### src/rtl/multicycle_alu_ctrl_if.sv
// Request/response bundle for multicycle_alu_ctrl.
//
// Handshake semantics (both channels):
//   A request transfers on a rising clock edge where valid_i && ready_o.
//   A result transfers on a rising clock edge where valid_o && ready_i.
//   While valid_o is high and ready_i is low, result_o/zero_o/illegal_o hold
//   steady. valid_i seen while ready_o is low has no effect.
//
// Signals:
//   valid_i, funct_i[9:0], ALUOp_i[1:0], rs1_i, rs2_i : request (master -> slave)
//   ready_o                                           : slave can accept
//   valid_o, result_o, zero_o, illegal_o              : response (slave -> master)
//   ready_i                                           : master takes the response
//   state_dbg[1:0]                                    : controller FSM state, debug only
interface multicycle_alu_ctrl_if #(
  parameter int XLEN = 32
) ();
  logic            valid_i;
  logic            ready_o;
  logic [9:0]      funct_i;
  logic [1:0]      ALUOp_i;
  logic [XLEN-1:0] rs1_i;
  logic [XLEN-1:0] rs2_i;
  logic            valid_o;
  logic            ready_i;
  logic [XLEN-1:0] result_o;
  logic            zero_o;
  logic            illegal_o;
  logic [1:0]      state_dbg;

  modport master (
    output valid_i, funct_i, ALUOp_i, rs1_i, rs2_i, ready_i,
    input  ready_o, valid_o, result_o, zero_o, illegal_o, state_dbg
  );

  modport slave (
    input  valid_i, funct_i, ALUOp_i, rs1_i, rs2_i, ready_i,
    output ready_o, valid_o, result_o, zero_o, illegal_o, state_dbg
  );
endinterface

### src/rtl/multicycle_alu_ctrl.sv
// Multicycle ALU controller: decodes ALUOp/funct, computes single-cycle ALU
// operations in one cycle and multiplication with a radix-2 shift-add
// sequencer (one multiplier bit per cycle, XLEN cycles).
//
// Ports:
//   clk_i    : clock, rising edge
//   rst_n_i  : asynchronous active-low reset
//   bus      : multicycle_alu_ctrl_if slave modport (request/response handshake)
//
// FSM: IDLE (ready_o=1) -> DONE for single-cycle ops and illegal requests,
//      IDLE -> MUL -> DONE for multiply; DONE -> IDLE once ready_i is seen.
module multicycle_alu_ctrl #(
  parameter int XLEN   = 32,
  parameter bit MUL_EN = 1'b1
) (
  input  logic clk_i,
  input  logic rst_n_i,
  multicycle_alu_ctrl_if.slave bus
);

  localparam int SHW = $clog2(XLEN);
  localparam logic [SHW-1:0] CNT_LAST = SHW'(XLEN - 1);

  typedef enum logic [1:0] {
    S_IDLE = 2'd0,
    S_MUL  = 2'd1,
    S_DONE = 2'd2
  } state_e;

  typedef enum logic [3:0] {
    OP_ADD, OP_SUB, OP_AND, OP_OR, OP_XOR,
    OP_SLL, OP_SRL, OP_SRA, OP_SLT, OP_MUL, OP_ILL
  } op_e;

  state_e          state_q, state_d;
  logic [SHW-1:0]  cnt_q, cnt_d;
  logic [XLEN-1:0] mcand_q, mcand_d;
  logic [XLEN-1:0] mplier_q, mplier_d;
  logic [XLEN-1:0] acc_q, acc_d;
  logic [XLEN-1:0] result_q, result_d;
  logic            zero_q, zero_d;
  logic            illegal_q, illegal_d;

  logic [6:0]      funct7;
  logic [2:0]      funct3;
  logic [XLEN-1:0] op_a, op_b;
  logic [SHW-1:0]  shamt;
  op_e             op;
  logic [XLEN-1:0] alu_res;
  logic [XLEN-1:0] partial;

  assign funct7 = bus.funct_i[9:3];
  assign funct3 = bus.funct_i[2:0];
  assign op_a   = bus.rs1_i;
  assign op_b   = bus.rs2_i;
  assign shamt  = bus.rs2_i[SHW-1:0];

  // Decode. Only meaningful on the accept edge; outside IDLE it is ignored.
  always_comb begin
    op = OP_ILL;
    case (bus.ALUOp_i)
      2'b00: begin
        // I-type: funct7 only qualifies the shift encodings.
        case (funct3)
          3'b000: op = OP_ADD;
          3'b111: op = OP_AND;
          3'b110: op = OP_OR;
          3'b100: op = OP_XOR;
          3'b001: op = (funct7 == 7'b0000000) ? OP_SLL : OP_ILL;
          3'b101: begin
            if (funct7 == 7'b0000000)      op = OP_SRL;
            else if (funct7 == 7'b0100000) op = OP_SRA;
            else                           op = OP_ILL;
          end
          default: op = OP_ILL;
        endcase
      end
      2'b01: op = OP_SUB;
      2'b10: begin
        case ({funct7, funct3})
          10'b0000000_000: op = OP_ADD;
          10'b0000000_111: op = OP_AND;
          10'b0000000_110: op = OP_OR;
          10'b0000000_100: op = OP_XOR;
          10'b0000000_001: op = OP_SLL;
          10'b0000000_101: op = OP_SRL;
          10'b0000000_010: op = OP_SLT;
          10'b0100000_000: op = OP_SUB;
          10'b0100000_101: op = OP_SRA;
          10'b0000001_000: op = MUL_EN ? OP_MUL : OP_ILL;
          default:         op = OP_ILL;
        endcase
      end
      default: op = OP_ILL;
    endcase
  end

  // Single-cycle datapath; illegal and mul yield 0 here (mul result comes
  // from the shift-add accumulator instead).
  always_comb begin
    alu_res = '0;
    case (op)
      OP_ADD:  alu_res = op_a + op_b;
      OP_SUB:  alu_res = op_a - op_b;
      OP_AND:  alu_res = op_a & op_b;
      OP_OR:   alu_res = op_a | op_b;
      OP_XOR:  alu_res = op_a ^ op_b;
      OP_SLL:  alu_res = op_a << shamt;
      OP_SRL:  alu_res = op_a >> shamt;
      OP_SRA:  alu_res = $unsigned($signed(op_a) >>> shamt);
      OP_SLT:  alu_res = {{(XLEN-1){1'b0}}, ($signed(op_a) < $signed(op_b))};
      default: alu_res = '0;
    endcase
  end

  // One shift-add step: add the (already shifted) multiplicand when the
  // current low multiplier bit is set.
  assign partial = acc_q + (mplier_q[0] ? mcand_q : '0);

  always_comb begin
    state_d   = state_q;
    cnt_d     = cnt_q;
    mcand_d   = mcand_q;
    mplier_d  = mplier_q;
    acc_d     = acc_q;
    result_d  = result_q;
    zero_d    = zero_q;
    illegal_d = illegal_q;
    case (state_q)
      S_IDLE: begin
        // ready_o is high in IDLE, so valid_i alone means accept.
        if (bus.valid_i) begin
          if (op == OP_MUL) begin
            state_d  = S_MUL;
            cnt_d    = '0;
            mcand_d  = op_a;
            mplier_d = op_b;
            acc_d    = '0;
          end else begin
            state_d   = S_DONE;
            result_d  = alu_res;
            zero_d    = (alu_res == '0);
            illegal_d = (op == OP_ILL);
          end
        end
      end
      S_MUL: begin
        acc_d    = partial;
        mcand_d  = mcand_q << 1;
        mplier_d = mplier_q >> 1;
        cnt_d    = cnt_q + SHW'(1);
        if (cnt_q == CNT_LAST) begin
          state_d   = S_DONE;
          cnt_d     = '0;
          result_d  = partial;
          zero_d    = (partial == '0);
          illegal_d = 1'b0;
        end
      end
      S_DONE: begin
        if (bus.ready_i) state_d = S_IDLE;
      end
      default: state_d = S_IDLE;
    endcase
  end

  always_ff @(posedge clk_i or negedge rst_n_i) begin
    if (!rst_n_i) begin
      state_q   <= S_IDLE;
      cnt_q     <= '0;
      mcand_q   <= '0;
      mplier_q  <= '0;
      acc_q     <= '0;
      result_q  <= '0;
      zero_q    <= 1'b1;
      illegal_q <= 1'b0;
    end else begin
      state_q   <= state_d;
      cnt_q     <= cnt_d;
      mcand_q   <= mcand_d;
      mplier_q  <= mplier_d;
      acc_q     <= acc_d;
      result_q  <= result_d;
      zero_q    <= zero_d;
      illegal_q <= illegal_d;
    end
  end

  assign bus.ready_o   = (state_q == S_IDLE);
  assign bus.valid_o   = (state_q == S_DONE);
  assign bus.result_o  = result_q;
  assign bus.zero_o    = zero_q;
  assign bus.illegal_o = illegal_q;
  assign bus.state_dbg = state_q;

endmodule

### src/flat_wrapper.sv
// flat-port wrapper written by rule: the top's interface ports become plain ports
module multicycle_alu_ctrl_flat 
#(
  parameter int XLEN   = 32,
  parameter bit MUL_EN = 1'b1
)
  (clk_i, rst_n_i, bus_valid_i, bus_funct_i, bus_ALUOp_i, bus_rs1_i, bus_rs2_i, bus_ready_i, bus_ready_o, bus_valid_o, bus_result_o, bus_zero_o, bus_illegal_o, bus_state_dbg);
  multicycle_alu_ctrl_if #(.XLEN(XLEN)) bus_i ();
  input  logic clk_i;
  input  logic rst_n_i;
  input wire logic [$bits(bus_i.valid_i)-1:0] bus_valid_i;
  input wire logic [$bits(bus_i.funct_i)-1:0] bus_funct_i;
  input wire logic [$bits(bus_i.ALUOp_i)-1:0] bus_ALUOp_i;
  input wire logic [$bits(bus_i.rs1_i)-1:0] bus_rs1_i;
  input wire logic [$bits(bus_i.rs2_i)-1:0] bus_rs2_i;
  input wire logic [$bits(bus_i.ready_i)-1:0] bus_ready_i;
  output wire logic [$bits(bus_i.ready_o)-1:0] bus_ready_o;
  output wire logic [$bits(bus_i.valid_o)-1:0] bus_valid_o;
  output wire logic [$bits(bus_i.result_o)-1:0] bus_result_o;
  output wire logic [$bits(bus_i.zero_o)-1:0] bus_zero_o;
  output wire logic [$bits(bus_i.illegal_o)-1:0] bus_illegal_o;
  output wire logic [$bits(bus_i.state_dbg)-1:0] bus_state_dbg;
  assign bus_i.valid_i = bus_valid_i;
  assign bus_i.funct_i = bus_funct_i;
  assign bus_i.ALUOp_i = bus_ALUOp_i;
  assign bus_i.rs1_i = bus_rs1_i;
  assign bus_i.rs2_i = bus_rs2_i;
  assign bus_i.ready_i = bus_ready_i;
  assign bus_ready_o = bus_i.ready_o;
  assign bus_valid_o = bus_i.valid_o;
  assign bus_result_o = bus_i.result_o;
  assign bus_zero_o = bus_i.zero_o;
  assign bus_illegal_o = bus_i.illegal_o;
  assign bus_state_dbg = bus_i.state_dbg;
  multicycle_alu_ctrl #(.XLEN(XLEN), .MUL_EN(MUL_EN)) u_core (.clk_i(clk_i), .rst_n_i(rst_n_i), .bus(bus_i));
endmodule
### config.mk
export PLATFORM = ihp-sg13g2
export DESIGN_NAME = multicycle_alu_ctrl_flat
export DESIGN_NICKNAME = d
export VERILOG_FILES = /design/src/rtl/multicycle_alu_ctrl_if.sv /design/src/rtl/multicycle_alu_ctrl.sv /design/src/flat_wrapper.sv
export SDC_FILE = /design/constraint.sdc
export NUM_CORES = 1
export LEC_CHECK = 0
export BUFFER_PORTS_ARGS = -buffer_cell sg13g2_buf_2
export CAP_MARGIN = 25
export CORE_MARGIN = 18
export CORE_UTILIZATION = 59
export DETAILED_ROUTE_END_ITERATION = 16
export GPL_ROUTABILITY_DRIVEN = 0
export PLACE_DENSITY = 0.74
export SLEW_MARGIN = 5
export SYNTH_ARGS = -nofsm -noshare
export SYNTH_HDL_FRONTEND = slang
export SYNTH_SLANG_ARGS = --single-unit
### constraint.sdc
create_clock -name clk_i -period 3.8 [get_ports clk_i]
set_input_delay 0.38 -clock clk_i [delete_from_list [all_inputs] [get_ports clk_i]]
set_output_delay 0.38 -clock clk_i [all_outputs]
set_load 0.01 [all_outputs]
[After elaboration in Yosys (flattened, before gate mapping)]
Cells that the tools add are included.
Word-level totals
  word-level logic and storage cells: 104
  input port bits: 80
  flip-flop bits (word level): 137
  output and inout port bits: 38
Cells by class
  reduce and logical (&&, ||, !) cells: 12
  muxes and demuxes: 38
  bitwise operators: 3
  add/subtract/negate cells: 4
  shift operators: 3
  order comparisons: 1
  equality and inequality tests: 35
Operators by type and width (number)
  $mux 32: 10
  $pmux 32 s9: 1
  $pmux 32 s2: 4
  $add 32x32->32: 2
  $logic_not 32->1: 2
  $eq 10x3->1 const B: 4
  $pmux 4 s10: 1
  $and 32x32->32: 1
  $lt 32x32->1: 1
  $or 32x32->32: 1
  $shl 32x5->32: 1
  $shr 32x5->32: 1
  $sshr 32x5->32: 1
  $sub 32x32->32: 1
  $xor 32x32->32: 1
  $pmux 4 s6: 1
  $eq 10x9->1 const B: 2
  $eq 4x3->1 const B: 4
  $mux 5: 3
  $eq 3x3->1 const B: 4
  $eq 4x4->1 const B: 3
  $mux 4: 3
  $pmux 4 s3: 1
  $eq 10x1->1 const B: 1
  25 further kinds: 42

[Logic depth before layout (Yosys ltp)]
Gate-level depths: netlist (run 1).
  depth after elaboration: 11
  mapped depth: 23
  mapped depth without buffers: 16

[Worst setup path before layout (run 1)]
OpenSTA, ideal clock, no wires.
  path type: input port to flip-flop
  start: in bus_rs2_i[0]
  end: reg u_core.zero_q, in the netlist u_core.bus.zero_o
  setup time: 0.126 ns
  arrival: 2.768 ns
  stages: 17
  path slack: 0.906 ns
  path buffers: 3
  required time: 3.674 ns
  cells stage by stage: buf_2 > buf_1 > buf_1 > mux4_1 > mux2_1 > nand2_1 > a21oi_1 > a221oi_1 > nand4_1 > nor3_1 > and4_1 > and4_1 > nand4_1 > nor4_1 > nand4_1 > o21ai_1 > a21oi_1
On the way
  word-level cells in the longest chain between the ends: 6
  elaborated cells on any way between the ends: 14
  classes of those cells: 2 x add/sub; 1 x order compare; 3 x shift; 4 x mux; 3 x bitwise; 1 x reduce/logical
Ends and longest elaborated chain
  start: declaration: line flat_wrapper.sv:15  | input wire logic [$bits(bus_i.rs2_i)-1:0] bus_rs2_i;
  $sub 32x32->32 (tied with other cells): line multicycle_alu_ctrl.sv:104  | OP_SUB: alu_res = op_a - op_b;
  $pmux 32 s9 *: line multicycle_alu_ctrl.sv:102  | case (op)
  $logic_not 32->1 *: line multicycle_alu_ctrl.sv:142  | zero_d = (alu_res == '0);
  $mux 1 *: line multicycle_alu_ctrl.sv:133  | if (op == OP_MUL) begin
  $mux 1 *: line multicycle_alu_ctrl.sv:132  | if (bus.valid_i) begin
  $pmux 1 s2 *: line multicycle_alu_ctrl.sv:129  | case (state_q)
  end signal: assignment: line multicycle_alu_ctrl.sv:184  | zero_q <= zero_d;
  end: declaration: line multicycle_alu_ctrl.sv:41  | logic zero_q, zero_d;
Every way passes the cells marked *; elsewhere a longest branch is shown, timed or not. The select of a mux whose other input is x is not followed.
A chain may end at the register's enable or synchronous reset.

[Worst setup path in the final report (run 1)]
  start: reg u_core.mplier_q[0]
  end: reg u_core.result_q[29], in the netlist u_core.bus.result_o[29]
On the way
  word-level cells in the longest chain between the ends: 4
Ends and longest elaborated chain
  start: declaration: line multicycle_alu_ctrl.sv:38  | logic [XLEN-1:0] mplier_q, mplier_d;
  start signal: assignment: line multicycle_alu_ctrl.sv:181  | mplier_q <= mplier_d;
  $mux 32: line multicycle_alu_ctrl.sv:118  | assign partial = acc_q + (mplier_q[0] ? mcand_q : '0);
  $add 32x32->32: line multicycle_alu_ctrl.sv:118
  $mux 32: line multicycle_alu_ctrl.sv:152  | if (cnt_q == CNT_LAST) begin
  $pmux 32 s2: line multicycle_alu_ctrl.sv:129
  end signal: assignment: line multicycle_alu_ctrl.sv:183  | result_q <= result_d;
  end: declaration: line multicycle_alu_ctrl.sv:40  | logic [XLEN-1:0] result_q, result_d;
No other way between the ends. The select of a mux whose other input is x is not followed.

==> out/results.md, run 1 <==
| Step | Item | Value |
| --- | --- | --- |
| synth | Top cell type's share of synthesized area | 20.1% |
| synth | Most numerous cell in the Yosys netlist | sg13g2_o21ai_1 |
| clocking | Total CTS buffers | 49 |
| timing | Tcrit/Tclk final | 92.0% |
| synth | Post-synth top flop | sg13g2_dfrbpq_1 |
| clocking | Number of sinks on the clock net | 137 |
| synth | Ranking of synthesized cells by instance count | 361 x sg13g2_o21ai_1, 342 x sg13g2_buf_1, 318 x sg13g2_nand2_1 |
| global routing | Largest net degree at the start of global routing | 17 |
| clocking | Clock Tree Buf Depth | 3 |
| global routing | GR peak layer | Metal2 |
| routing | Detailed-route via count | 21864 |
| setup path | First element of the critical path | u_core.mplier_q[0] |
| routing | Total Wirelength | 95400 um |
| run status | Run status | finished, violations left |
| clocking | Number of cells upsized or downsized after cts | 0 |
| timing | Final hold slack | 0.223 ns |
| global routing | Wire length of the first global-routing pass | 143000 um |
| setup path | Source of the worst register-to-register timing path | u_core.mplier_q[0] |
| synth | Synth area leaders | sg13g2_dfrbpq_1 20%, sg13g2_o21ai_1 9.8%, sg13g2_buf_1 7.4% |
| floorplanning | Number of placed I/O pins | 118 |
| floorplanning | Tap cells | 0 |
| setup path | Required arrival time at the worst endpoint | 4.05 ns |
| global routing | Metal4 capacity usage during global routing | 1.59% |
| global routing | Global Route Usage Sum | 16.0% |
| clocking | CTS tree | done |
| synth | Largest family of logic cells by synthesized area | simple AND/OR/NAND/NOR gates |
| routing | First-pass detailed-route iteration total | 5 |
| floorplanning | Die height | 274 um |
| global routing | Number of antenna violations at the first check in global routing | 0 |
| power and ir drop | Cell Pwr Density | 210 nW/um^2 |
| timing | Total of endpoints with negative setup slack in the final report | 0 |
| floorplanning | Die outline area | 75100 um^2 |
| routing | Detail-routed via count per cell | 7.41 |
| routing | Post-route ant nets | 0 |
| power and ir drop | Leak Pwr | 1440 nW |
| setup path | RR Endpoint | u_core.bus.result_o[29] |
| synth | Syn Std Cell Area | 33400 um^2 |
| cells and area | Layout cell share with drive strength beyond 1 | 6.57% |
| synth | Netlist cell types | 38 |
| power and ir drop | Largest vdd supply drop | 6090 uV |
| synth | Number of nets in the synthesized netlist | 2917 |
| floorplanning | Placeable core area | 55700 um^2 |
| setup path | Critical Setup Path Class | flip-flop to flip-flop |
| floorplanning | FP Rows | 62 |
| timing | Setup repair after global routing missed its margin | no |
| setup path | Critical path capture point | u_core.bus.result_o[29] |
| global routing | GR Util Metal3 | 26.4% |
| setup path | Critical path startpoint category | flip-flop |
| timing | Relative slew slack | 75.8% |
| clocking | Insertion delay of the later-clocked pin in the worst-skew pair | 0.38 ns |
| synth | Share of synthesized area occupied by flip-flops and latches | 20.1% |
| global routing | Aggregate global routing overflow | 0 |
| cells and area | Final layout net count | 3025 |
| clocking | Buffer count from post-CTS setup fixing | 0 |
| synth | Average footprint of a synthesized cell | 11.8 um^2 |
| global routing | Vias in the first global route | 20189 |
| run status | Failing checks | max-fanout violations |
| timing | Hold Fails Final Rpt | 0 |
| cells and area | Antenna Diode Count | 0 |
| synth | Xor/xnor share of the synthesized area | 4.73% |
| placement | Total of buffers placed on input and output ports | 117 |
| run | Max_cap viols | 0 |
| synth | Simple-Gate Fraction of Synth Area | 29.0% |
| synth | Proportion of synthesized area in mux cells | 11.5% |
| clocking | Clock-pin slew on the worst setup and hold paths | 0.03 ns |
| setup path | Arr. time, crit path | 3.74 ns |
| global routing | Global routing usage on Metal2 | 36.9% |
| floorplanning | Horizontal extent of the die | 274 um |
| routing | Number of DRC violations after detailed-routing iteration 0 | 2383 |
| timing | Pins over their fanout limit | 1 |
| routing | DRC violations left | 0 |
| setup path | Endpoint kind of the worst setup timing path | flip-flop |
| timing | TNS Setup | 0 ns |
| setup path | Critical-path maximum fanout | 8 |
| clocking | H-Tree Level Count | 5 |
| synth | Number of warnings printed during yosys synthesis | 1 |
| timing | Maximum clock rate | 286 MHz |
| synth | Share of the synthesized area in compound gates (AO/OA/AOI/OAI) | 24.3% |
| timing | Number of pins with negative max-slew slack in the final report | 0 |
| clocking | Post-CTS Hold Fix Bufs | 0 |
| floorplanning | Effective utilization at floorplan | 60.0% |
| clocking | Clock tree root driver cell | sg13g2_buf_8 |
| timing | Final period demand of the worst path | 3.50 ns |
| setup path | Reg2reg path depth | 17 |
| setup path | Worst setup slack for register-to-register paths | 0.30 ns |
| timing | Fin Clk Skew | 0.0102 ns |
| synth | Library cell occupying the most area in the post-synthesis netlist | sg13g2_dfrbpq_1 |
| synth | Number of register bits inferred by synthesis | 137 |
| worst hold path | Hold Path Stages | 3 |
| placement | Detailed-placement wirelength estimate | 78400 um |
| routing | Avg WL per Cell | 32.3 um |
| synth | Synthesized instance count | 2837 |
| cells and area | Layout Area Growth over Synthesis | 6.26% |
| worst hold path | Path class of the lowest-slack min-delay path | input port to flip-flop |
| timing | Least-Margin Pin Slew | 0.607 ns |
[area by class of cell]
type / count / area, um^2
Inverter: 88 / 481
Sequential cell: 137 / 6710
Clock inverter: 9 / 49.0
Multi-Input combinational cell: 2222 / 23300
Clock buffer: 49 / 1500
Timing Repair Buffer: 447 / 3500
Fill cell: 3049 / 20200
[logic make-up after synthesis]
group                  Yosys count
multiplexers                   169
XOR/XNOR                       109
flip-flops                     137
AO/OA/AOI/OAI                  817
AND/OR/NAND/NOR               1127
buffers and inverters          478
[sequential cells by signal (all words and copies together) (netlist names)]
| register | flops |
|---|---|
| u_core.cnt_q | 5 |
| u_core.bus.state_dbg | 2 |
| u_core.mplier_q | 32 |
| u_core.bus.result_o | 32 |
| u_core.mcand_q | 32 |
| u_core.acc_q | 32 |
| u_core.bus.illegal_o | 1 |
| u_core.bus.zero_o | 1 |
[layer usage]
metal | up-vias | wire (um) | share of wire, %
Metal1 | 10180 | - | -
Metal2 | 10006 | 40600 | 43
Metal3 | 1547 | 43300 | 45
Metal4 | 131 | 10100 | 11
Metal5 | - | 1500 | 1.6
[per-stage QoR]
stage	util (%)	std cells	total power, mW	setup slack [ns]	cell area [um^2]
floorplan	-	2837	4.87	0.906	33400
global placement	61.0	2894	5.45	0.131	34000
detailed placement	61.0	2894	5.55	0.158	34000
CTS	63.8	2952	7.39	0.383	35500
global route	63.8	2952	7.81	0.0336	35500
finish	63.8	2952	7.45	0.304	35500
[critical path: stages, from the launching register on]
cell and delay, ns:
sg13g2_dfrbpq_1 0.23, sg13g2_buf_1 0.21, sg13g2_inv_2 0.15, sg13g2_nor4_1 0.20
sg13g2_a22oi_1 0.13, sg13g2_a221oi_1 0.27, sg13g2_a21o_1 0.26, sg13g2_a221oi_1 0.15
sg13g2_o21ai_1 0.25, sg13g2_o21ai_1 0.21, sg13g2_o21ai_1 0.25, sg13g2_or4_1 0.15
sg13g2_a221oi_1 0.10, sg13g2_nor2_2 0.19, sg13g2_mux2_1 0.22, sg13g2_xnor2_1 0.18
sg13g2_a21oi_1 0.14, sg13g2_o21ai_1 0.09
[placed cells by master (no fill, tap or decap), types with 2 or more instances in the layout]
cell type        netlist  routed
sg13g2_a22oi_1        64      64
sg13g2_or4_1          14      14
sg13g2_a221oi_1       64      64
sg13g2_and3_1         19      19
sg13g2_and4_1         13      13
sg13g2_nor2_2          3       3
sg13g2_or3_1          16      16
sg13g2_buf_2          41     131
sg13g2_xor2_1         37      37
sg13g2_o21ai_1       361     361
sg13g2_and2_1         94      94
sg13g2_nor3_2          2       2
sg13g2_a21oi_1       257     257
sg13g2_inv_1          87      96
sg13g2_nand2_1       318     318
sg13g2_nor2_1        251     251
sg13g2_nand2b_1       73      73
sg13g2_or2_1          43      43
sg13g2_nand4_1        39      39
sg13g2_dfrbpq_1      137     137
sg13g2_mux4_1         39      39
sg13g2_buf_8           1      33
sg13g2_buf_4           6       3
sg13g2_buf_16          0      16
sg13g2_xnor2_1        72      72
sg13g2_a21o_1         69      69
sg13g2_nor4_1         42      42
sg13g2_nand3_1        79      79
sg13g2_mux2_1        130     130
sg13g2_nor2b_1        43      43
sg13g2_nor3_1         61      61
sg13g2_nand3b_1       14      14
sg13g2_buf_1         342     313
[report_power, final]
group	internal (mW)	total (mW)	switching, mW
sequential	2.67	3.03	0.351
clock	1.25	1.82	0.567
combinational	1.03	2.60	1.57
[worst min-delay path by stage]
stage | start | endpoint | slack, ns
final | bus_valid_i | u_core.bus.illegal_o | 0.22
after global routing | bus_valid_i | u_core.bus.illegal_o | 0.19
after CTS | bus_valid_i | u_core.bus.illegal_o | 0.18
after detailed placement | u_core.bus.result_o[1] | u_core.bus.result_o[1] | 0.28
after global placement | u_core.bus.result_o[11] | u_core.bus.result_o[11] | 0.27
after floorplan | u_core.mplier_q[1] | u_core.mplier_q[1] | 0.26
(Power assumes the default switching activity.)
==> run 2: changes to the inputs <==
--- a/config.mk
+++ b/config.mk
@@ -5,7 +5,7 @@
 export SDC_FILE = /design/constraint.sdc
 export NUM_CORES = 1
 export LEC_CHECK = 0
-export BUFFER_PORTS_ARGS = -buffer_cell sg13g2_buf_2
+export BUFFER_PORTS_ARGS = -buffer_cell sg13g2_buf_1
 export CAP_MARGIN = 25
 export CORE_MARGIN = 18
 export CORE_UTILIZATION = 59
==> run 2 against run 1 <==
Net effect: the run still ends with max-fanout violations unresolved; sequential power barely moved; clock power barely moved; register-to-register slack improved by 0.09 ns; hold slack improved by 0.024 ns; flip-flop and latch count did not move; critical path type is now input port to flip-flop.
==> out/results.md, run 2 (same netlist as run 1, synthesis figures left out) <==
| Step | Item | Value | Delta |
| --- | --- | --- | --- |
| global routing | Vias in the first global route | 20502 | +1.6% |
| placement | Detailed-placement wirelength estimate | 79000 um | +0.74% |
| power and ir drop | Cell Pwr Density | 210 nW/um^2 | +0.25% |
| cells and area | Final layout net count | 3022 | -0.099% |
| power and ir drop | Leak Pwr | 1450 nW | +0.67% |
| cells and area | Layout cell share with drive strength beyond 1 | 2.68% | -3.9 points |
| clocking | Clock Tree Buf Depth | 3 | unchanged |
| placement | Total of buffers placed on input and output ports | 117 | unchanged |
| floorplanning | Effective utilization at floorplan | 60.0% | unchanged |
| timing | Final period demand of the worst path | 3.44 ns | -0.0564 ns |
| routing | Length of routed Metal4 wiring | 10400 um | +3.2% |
| clocking | Post-CTS Hold Fix Bufs | 0 | unchanged |
| routing | Avg WL per Cell | 32.6 um | +0.74% |
| cells and area | Area of all placed cells without fillers | 35300 um^2 | -0.64% |
| clocking | Number of sinks on the clock net | 137 | unchanged |
| setup path | Source of the worst register-to-register timing path | u_core.acc_q[0] |  |
| routing | First-pass detailed-route iteration total | 5 | unchanged |
| power and ir drop | Clock power share | 24.5% | about the same |
| routing | Number of DRC violations after detailed-routing iteration 0 | 2423 | +1.7% |
| timing | Tcrit/Tclk final | 90.5% | -1.5 points |
| worst hold path | Startpoint of the worst hold path | bus_ready_i |  |
| placement | Total placed instance area | 33700 um^2 | -0.72% |
| setup path | Delay of the slowest cell on the worst path | 0.54 ns | +0.27 ns |
| run status | Run status | finished, violations left |  |
| setup path | Arr. time, crit path | 3.69 ns | -0.05 ns |
| clocking | Clock-pin slew on the worst setup and hold paths | 0.03 ns | about the same |
| timing | Setup repair after global routing missed its margin | no |  |
| floorplanning | Horizontal extent of the die | 274 um | unchanged |
| cells and area | Most common cell after layout, fill and taps aside | sg13g2_buf_1 |  |
| global routing | Number of antenna violations at the first check in global routing | 0 | unchanged |
| power and ir drop | Largest vdd supply drop | 7800 uV | +28% |
| timing | Pins over their fanout limit | 1 | unchanged |
| timing | Maximum clock rate | 291 MHz | +1.6% |
| power and ir drop | Switching fraction of total power | 33.5% | +0.10 points |
| setup path | Cell with the biggest individual delay on the critical path | sg13g2_nor4_1 |  |
| global routing | Global Route Usage Sum | 16.2% | +0.15 points |
| run status | Failing checks | max-fanout violations |  |
| floorplanning | FP Rows | 62 | unchanged |
| floorplanning | Placeable core area | 55700 um^2 | unchanged |
| routing | Detailed-routing wirelength on Metal2 | 39600 um | -2.5% |
| power and ir drop | Sw Pwr | 2.49 mW | about the same |
| cells and area | Commonest cells after routing, fill and taps aside | 425 x sg13g2_buf_1, 361 x sg13g2_o21ai_1, 318 x sg13g2_nand2_1 |  |
| setup path | RR Endpoint | u_core.bus.zero_o |  |
| clocking | Total CTS buffers | 49 | unchanged |
| clocking | Insertion delay of the later-clocked pin in the worst-skew pair | 0.38 ns | about the same |
| worst hold path | Hold Path Stages | 3 | unchanged |
| clocking | H-Tree Level Count | 5 | unchanged |
| global routing | Largest net degree at the start of global routing | 17 | unchanged |
| worst hold path | Path class of the lowest-slack min-delay path | input port to flip-flop |  |
| run | Max_cap viols | 0 | unchanged |
| timing | TNS Setup | 0 ns | unchanged |
| clocking | CTS tree | done |  |
| floorplanning | Number of placed I/O pins | 118 | unchanged |
| setup path | Endpoint kind of the worst setup timing path | flip-flop |  |
| setup path | Required arrival time at the worst endpoint | 4.05 ns | about the same |
| floorplanning | Die outline area | 75100 um^2 | unchanged |
| timing | Final hold slack | 0.246 ns | +0.0239 ns |
| routing | Total Wirelength | 96000 um | +0.64% |
| cells and area | Antenna Diode Count | 0 | unchanged |
| timing | Number of pins with negative max-slew slack in the final report | 0 | unchanged |
| routing | DRC violations left | 0 | unchanged |
| setup path | Critical path startpoint category | input port |  |
| worst hold path | Endpoint of the worst hold path | u_core.bus.state_dbg[1] |  |
| setup path | Critical-path maximum fanout | 8 | unchanged |
| timing | Relative slew slack | 74.7% | -1.1 points |
| setup path | Reg2reg path depth | 17 | unchanged |
| power and ir drop | Combinational Power Share | 34.6% | -0.3 points |
| floorplanning | Die height | 274 um | unchanged |
| routing | Detail-routed via count per cell | 7.42 | +0.15% |
| setup path | Critical Setup Path Class | input port to flip-flop |  |
| power and ir drop | Internal power of the cells | 4.94 mW | -0.55% |
| setup path | List of cells traversed by the critical path | buf_1 -> nor4_1 -> buf_2 -> nand3_1 -> a21o_1 -> a21o_1 -> nor4_1 -> buf_2 -> buf_2 -> buf_1 -> buf_1 -> nand2_1 -> nor2b_1 -> a21oi_1 -> a21o_1 -> o21ai_1 -> nor3_1 -> and4_1 -> nand4_1 -> o21ai_1 -> a21oi_1 |  |
| routing | Routed wl Metal3 | 44600 um | +3.1% |
| routing | Detailed-route via count | 21875 | +0.050% |
| global routing | Wire length of the first global-routing pass | 144000 um | +1.1% |
| clocking | Clock tree root driver cell | sg13g2_buf_8 |  |
| timing | Least-Margin Pin Slew | 0.635 ns | +0.0280 ns |
| floorplanning | Tap cells | 0 | unchanged |
| timing | Fin Clk Skew | 0.0116 ns | +0.00141 ns |
| global routing | Aggregate global routing overflow | 0 | unchanged |
| cells and area | Layout Area Growth over Synthesis | 5.58% |  |
| setup path | Worst setup slack for register-to-register paths | 0.39 ns | +0.09 ns |
| power and ir drop | Part of the power in registers | 40.8% | +0.2 points |
| routing | Post-route ant nets | 0 | unchanged |
| timing | Total of endpoints with negative setup slack in the final report | 0 | unchanged |
| timing | Hold Fails Final Rpt | 0 | unchanged |
## run 2: changes by cell type in the layout (fill, tap and decap cells not counted), sizes merged
cell / change
buf: -3
## run 2: stage by stage
stage          cells  total power [mW]  setup WS, ns  utilization, %
3_5_place_dp    2889              5.52         0.102            60.6
2_1_floorplan   2837              4.87         0.906               -
6_report        2949              7.42         0.361            63.4
4_1_cts         2947              7.35         0.252            63.3
3_3_place_gp    2889              5.43         0.239            60.6
5_1_grt         2949              7.77         0.108            63.4
## run 2: critical path: cells and delay by family
kind / cells / cell delay [ns]
compound gates: 7 / 0.80
buf+inv: 6 / 1.07
simple gates: 8 / 1.44
## run 2: what timing repair did
action / in CTS / in global routing
setup buffers: 0 / 2
setup endpoints to repair: 0 / 3
resized for setup: 0 / 0
## run 2: layer usage
metal / vias to the layer above / part of all wire (%) / global-route usage [%]
Metal5: - / 1.5 / 0.533
Metal4: 126 / 11 / 2.11
Metal2: 10037 / 41 / 36.2
Metal3: 1546 / 46 / 26.9
Metal1: 10166 / - / -
## run 2: how the worst max path moves through the flow
stage	startpoint	to	depth (start not counted)
after floorplan	bus_rs2_i[0]	u_core.bus.zero_o	17
after global placement	bus_funct_i[7]	u_core.bus.zero_o	21
after detailed placement	bus_funct_i[7]	u_core.bus.zero_o	21
after CTS	u_core.mplier_q[0]	u_core.bus.zero_o	16
after global routing	bus_funct_i[7]	u_core.bus.zero_o	21
final	bus_funct_i[7]	u_core.bus.zero_o	21
## run 2: final cells by class
cell class / instances / area [um^2]
multi-input cells: 2222 / 23300
fillers: 3050 / 20400
flip-flops and latches: 137 / 6710
repair buffers: 444 / 3280
clock buffers: 49 / 1500
inverters: 88 / 481
clock inverters: 9 / 49.0
## run 2: power groups by stage
| stage | Combinational [mW] | Sequential (mW) | Clock [mW] |
|---|---|---|---|
| floorplan | 2.07 | 2.80 | 0 |
| finish | 2.57 | 3.03 | 1.82 |
| global placement | 2.42 | 3.01 | 0 |
| CTS | 2.50 | 3.02 | 1.83 |
| detailed placement | 2.49 | 3.03 | 0 |
| global route | 2.79 | 3.08 | 1.90 |
==> run 3: changes to the inputs <==
--- a/config.mk
+++ b/config.mk
@@ -8,10 +8,10 @@
 export BUFFER_PORTS_ARGS = -buffer_cell sg13g2_buf_1
 export CAP_MARGIN = 25
 export CORE_MARGIN = 18
-export CORE_UTILIZATION = 59
+export CORE_UTILIZATION = 65
 export DETAILED_ROUTE_END_ITERATION = 16
 export GPL_ROUTABILITY_DRIVEN = 0
-export PLACE_DENSITY = 0.74
+export PLACE_DENSITY = 0.81
 export SLEW_MARGIN = 5
 export SYNTH_ARGS = -nofsm -noshare
 export SYNTH_HDL_FRONTEND = slang
==> run 3 against run 2 <==
Net effect: the run still ends with max-fanout violations unresolved; hold slack worse by 0.0035 ns; clock power hardly changed; core utilization grew 6.7 points; via count up 3.2%; largest power group unchanged.
==> out/results.md, run 3 (same netlist as run 1, synthesis figures left out) <==
| Step | Item | Value | Delta |
| --- | --- | --- | --- |
| cells and area | Commonest cells after routing, fill and taps aside | 442 x sg13g2_buf_1, 361 x sg13g2_o21ai_1, 318 x sg13g2_nand2_1 |  |
| setup path | Source of the worst register-to-register timing path | u_core.acc_q[0] |  |
| setup path | Worst setup slack for register-to-register paths | 0.37 ns | -0.02 ns |
| routing | Total Wirelength | 95500 um | -0.58% |
| setup path | RR Endpoint | u_core.bus.zero_o |  |
| setup path | Required arrival time at the worst endpoint | 4.04 ns | about the same |
| power and ir drop | Largest vdd supply drop | 4370 uV | -44% |
| floorplanning | Die height | 263 um | -4.1% |
| floorplanning | FP Rows | 59 | -4.8% |
| power and ir drop | Leak Pwr | 1130 nW | -22% |
| timing | Maximum clock rate | 282 MHz | -3.0% |
| setup path | Endpoint kind of the worst setup timing path | flip-flop |  |
| run | Max_cap viols | 0 | unchanged |
| global routing | GR peak layer | Metal2 |  |
| cells and area | Layout Area Growth over Synthesis | 5.68% | about the same |
| cells and area | Area occupied by multi-input gates | 23300 um^2 | unchanged |
| clocking | Insertion delay of the later-clocked pin in the worst-skew pair | 0.38 ns | about the same |
| global routing | Global routing usage on Metal2 | 41.6% | +5.4 points |
| global routing | Aggregate global routing overflow | 0 | unchanged |
| clocking | CTS tree | done |  |
| floorplanning | Horizontal extent of the die | 263 um | -4.1% |
| routing | Number of DRC violations after detailed-routing iteration 0 | 2790 | +15% |
| power and ir drop | Combinational Power Share | 34.8% | +0.2 points |
| cells and area | Non-filler cells, final | 2957 | +0.27% |
| global routing | Global Route Usage Sum | 17.7% | +1.5 points |
| worst hold path | Hold Path Stages | 3 | unchanged |
| global routing | Metal4 capacity usage during global routing | 2.09% | -0.015 points |
| timing | Pins over their fanout limit | 1 | unchanged |
| global routing | Largest net degree at the start of global routing | 17 | unchanged |
| setup path | Bufs and invs on worst path | 4 | -2 |
| clocking | Clock Tree Buf Depth | 3 | unchanged |
| setup path | Most common cell type on the critical path | sg13g2_buf_1 |  |
| cells and area | Final layout net count | 3030 | +0.26% |
| power and ir drop | Switching fraction of total power | 33.7% | +0.22 points |
| clocking | Clock-pin slew on the worst setup and hold paths | 0.02 ns | about the same |
| cells and area | FILL cells | 2564 | -16% |
| worst hold path | Startpoint of the worst hold path | bus_ready_i |  |
| timing | Least-Margin Pin Slew | 0.666 ns | +0.0315 ns |
| floorplanning | Number of placed I/O pins | 118 | unchanged |
| placement | Detailed-placement wirelength estimate | 77700 um | -1.7% |
| timing | Final period demand of the worst path | 3.55 ns | +0.107 ns |
| setup path | Critical Setup Path Class | input port to flip-flop |  |
| clocking | Clock tree root driver cell | sg13g2_buf_8 |  |
| routing | Detailed-route via count | 22583 | +3.2% |
| power and ir drop | Total Power | 7.45 mW | +0.30% |
| timing | TNS Setup | 0 ns | unchanged |
| power and ir drop | Sw Pwr | 2.51 mW | +0.97% |
| timing | Number of pins with negative max-slew slack in the final report | 0 | unchanged |
| cells and area | Register area | 6710 um^2 | unchanged |
| global routing | GR Util Metal3 | 28.1% | +1.2 points |
| floorplanning | Die outline area | 69000 um^2 | -8.0% |
| cells and area | Layout cell share with drive strength beyond 1 | 2.37% | -0.31 points |
| power and ir drop | Clock power share | 24.5% | about the same |
| clocking | Post-CTS Hold Fix Bufs | 0 | unchanged |
| setup path | Critical path startpoint category | input port |  |
| routing | Post-route ant nets | 0 | unchanged |
| setup path | Arr. time, crit path | 3.79 ns | +0.10 ns |
| timing | Hold Fails Final Rpt | 0 | unchanged |
| cells and area | Antenna Diode Count | 0 | unchanged |
| setup path | Cell with the biggest individual delay on the critical path | sg13g2_nor4_1 |  |
| global routing | Vias in the first global route | 20469 | -0.16% |
| timing | Fin Clk Skew | 0.0105 ns | -0.00113 ns |
| clocking | H-Tree Level Count | 5 | unchanged |
| clocking | Number of sinks on the clock net | 137 | unchanged |
| clocking | Buffer count from post-CTS setup fixing | 0 | unchanged |
| floorplanning | Placeable core area | 50400 um^2 | -9.5% |
| floorplanning | Tap cells | 0 | unchanged |
| cells and area | Most common cell after layout, fill and taps aside | sg13g2_buf_1 |  |
| floorplanning | Effective utilization at floorplan | 66.3% | +6.3 points |
| timing | Total of endpoints with negative setup slack in the final report | 0 | unchanged |
| run status | Run status | finished, violations left |  |
| timing | Tcrit/Tclk final | 93.3% | +2.8 points |
| timing | Relative slew slack | 73.4% | -1.3 points |
| worst hold path | Path class of the lowest-slack min-delay path | input port to flip-flop |  |
| placement | Total of buffers placed on input and output ports | 117 | unchanged |
| run status | Failing checks | max-fanout violations |  |
| setup path | Reg2reg path depth | 17 | unchanged |
| setup path | Delay of the slowest cell on the worst path | 0.46 ns | -0.08 ns |
| clocking | Total CTS buffers | 49 | unchanged |
| power and ir drop | Internal power of the cells | 4.93 mW | about the same |
| routing | First-pass detailed-route iteration total | 5 | unchanged |
| worst hold path | Endpoint of the worst hold path | u_core.bus.state_dbg[1] |  |
| global routing | Wire length of the first global-routing pass | 144000 um | -0.24% |
| routing | Detail-routed via count per cell | 7.64 | +3.0% |
| power and ir drop | Part of the power in registers | 40.7% | about the same |
| global routing | Number of antenna violations at the first check in global routing | 0 | unchanged |
| clocking | Number of cells upsized or downsized after cts | 0 | unchanged |
| routing | DRC violations left | 0 | unchanged |
| setup path | Gate family responsible for the most delay along the worst path | simple AND/OR/NAND/NOR gates |  |
| power and ir drop | Cell Pwr Density | 211 nW/um^2 | +0.20% |
| routing | Avg WL per Cell | 32.3 um | -0.85% |
| setup path | Critical-path maximum fanout | 7 | -1 |
| setup path | List of cells traversed by the critical path | buf_1 -> buf_1 -> nor2b_1 -> nand3b_1 -> a21oi_1 -> o21ai_1 -> buf_1 -> buf_1 -> nor3_1 -> a221oi_1 -> a21oi_1 -> mux2_1 -> nor4_1 -> and4_1 -> and4_1 -> nand4_1 -> nor4_1 -> nand4_1 -> o21ai_1 -> a21oi_1 |  |
| timing | Setup repair after global routing missed its margin | no |  |
| placement | Placed cells | 2899 | +0.35% |
[run 3: changes by cell type in the layout (fill, tap and decap cells not counted)]
cell / change
sg13g2_buf_8: -1
sg13g2_buf_1: +17
sg13g2_buf_4: +1
sg13g2_buf_2: -9
[run 3: tightest hold or removal path, stage by stage]
cell and delay [ns]:
sg13g2_buf_1 0.05, sg13g2_mux2_1 0.09, sg13g2_o21ai_1 0.05
[run 3: final cells by class]
| type | instances | share of cell area (%) |
|---|---|---|
| clock buffer | 49 | 4.26 |
| clock inverter | 9 | 0.139 |
| inverter | 88 | 1.36 |
| multi-input combinational | 2222 | 65.9 |
| sequential | 137 | 19.0 |
| timing repair buffer | 452 | 9.37 |
[run 3: through the flow]
step                      worst slack, ns  hold slack [ns]  utilization, %  cell area, um^2
after floorplan                     0.906            0.262               -            33400
after global placement             0.0945            0.270            67.0            33800
after detailed placement           0.0319            0.275            67.0            33800
after CTS                           0.406            0.203            70.1            35300
after global routing               0.0358            0.229            70.1            35300
final                               0.254            0.243            70.1            35300
[run 3: layer usage]
metal | wire [um] | share of wire [%]
Metal4 | 12000 | 13
Metal2 | 39700 | 42
Metal5 | 1760 | 1.8
Metal3 | 42000 | 44
[run 3: how the worst max path moves through the flow]
| stage | start | end | slack, ns | cells past startpoint |
|---|---|---|---|---|
| after CTS | bus_rs2_i[0] | u_core.bus.zero_o | 0.41 | 19 |
| after global routing | bus_funct_i[5] | u_core.bus.zero_o | 0.04 | 19 |
| final | bus_funct_i[0] | u_core.bus.zero_o | 0.25 | 20 |
| after global placement | bus_funct_i[7] | u_core.bus.zero_o | 0.09 | 19 |
| after floorplan | bus_rs2_i[0] | u_core.bus.zero_o | 0.91 | 17 |
| after detailed placement | bus_rs2_i[0] | u_core.bus.zero_o | 0.03 | 19 |
[run 3: power by group through the flow]
| stage | clock (mW) | sequential (mW) | combinational [mW] |
|---|---|---|---|
| floorplan | 0 | 2.80 | 2.07 |
| global placement | 0 | 3.00 | 2.39 |
| detailed placement | 0 | 3.02 | 2.48 |
| CTS | 1.82 | 3.01 | 2.51 |
| global route | 1.90 | 3.07 | 2.80 |
| finish | 1.83 | 3.03 | 2.59 |
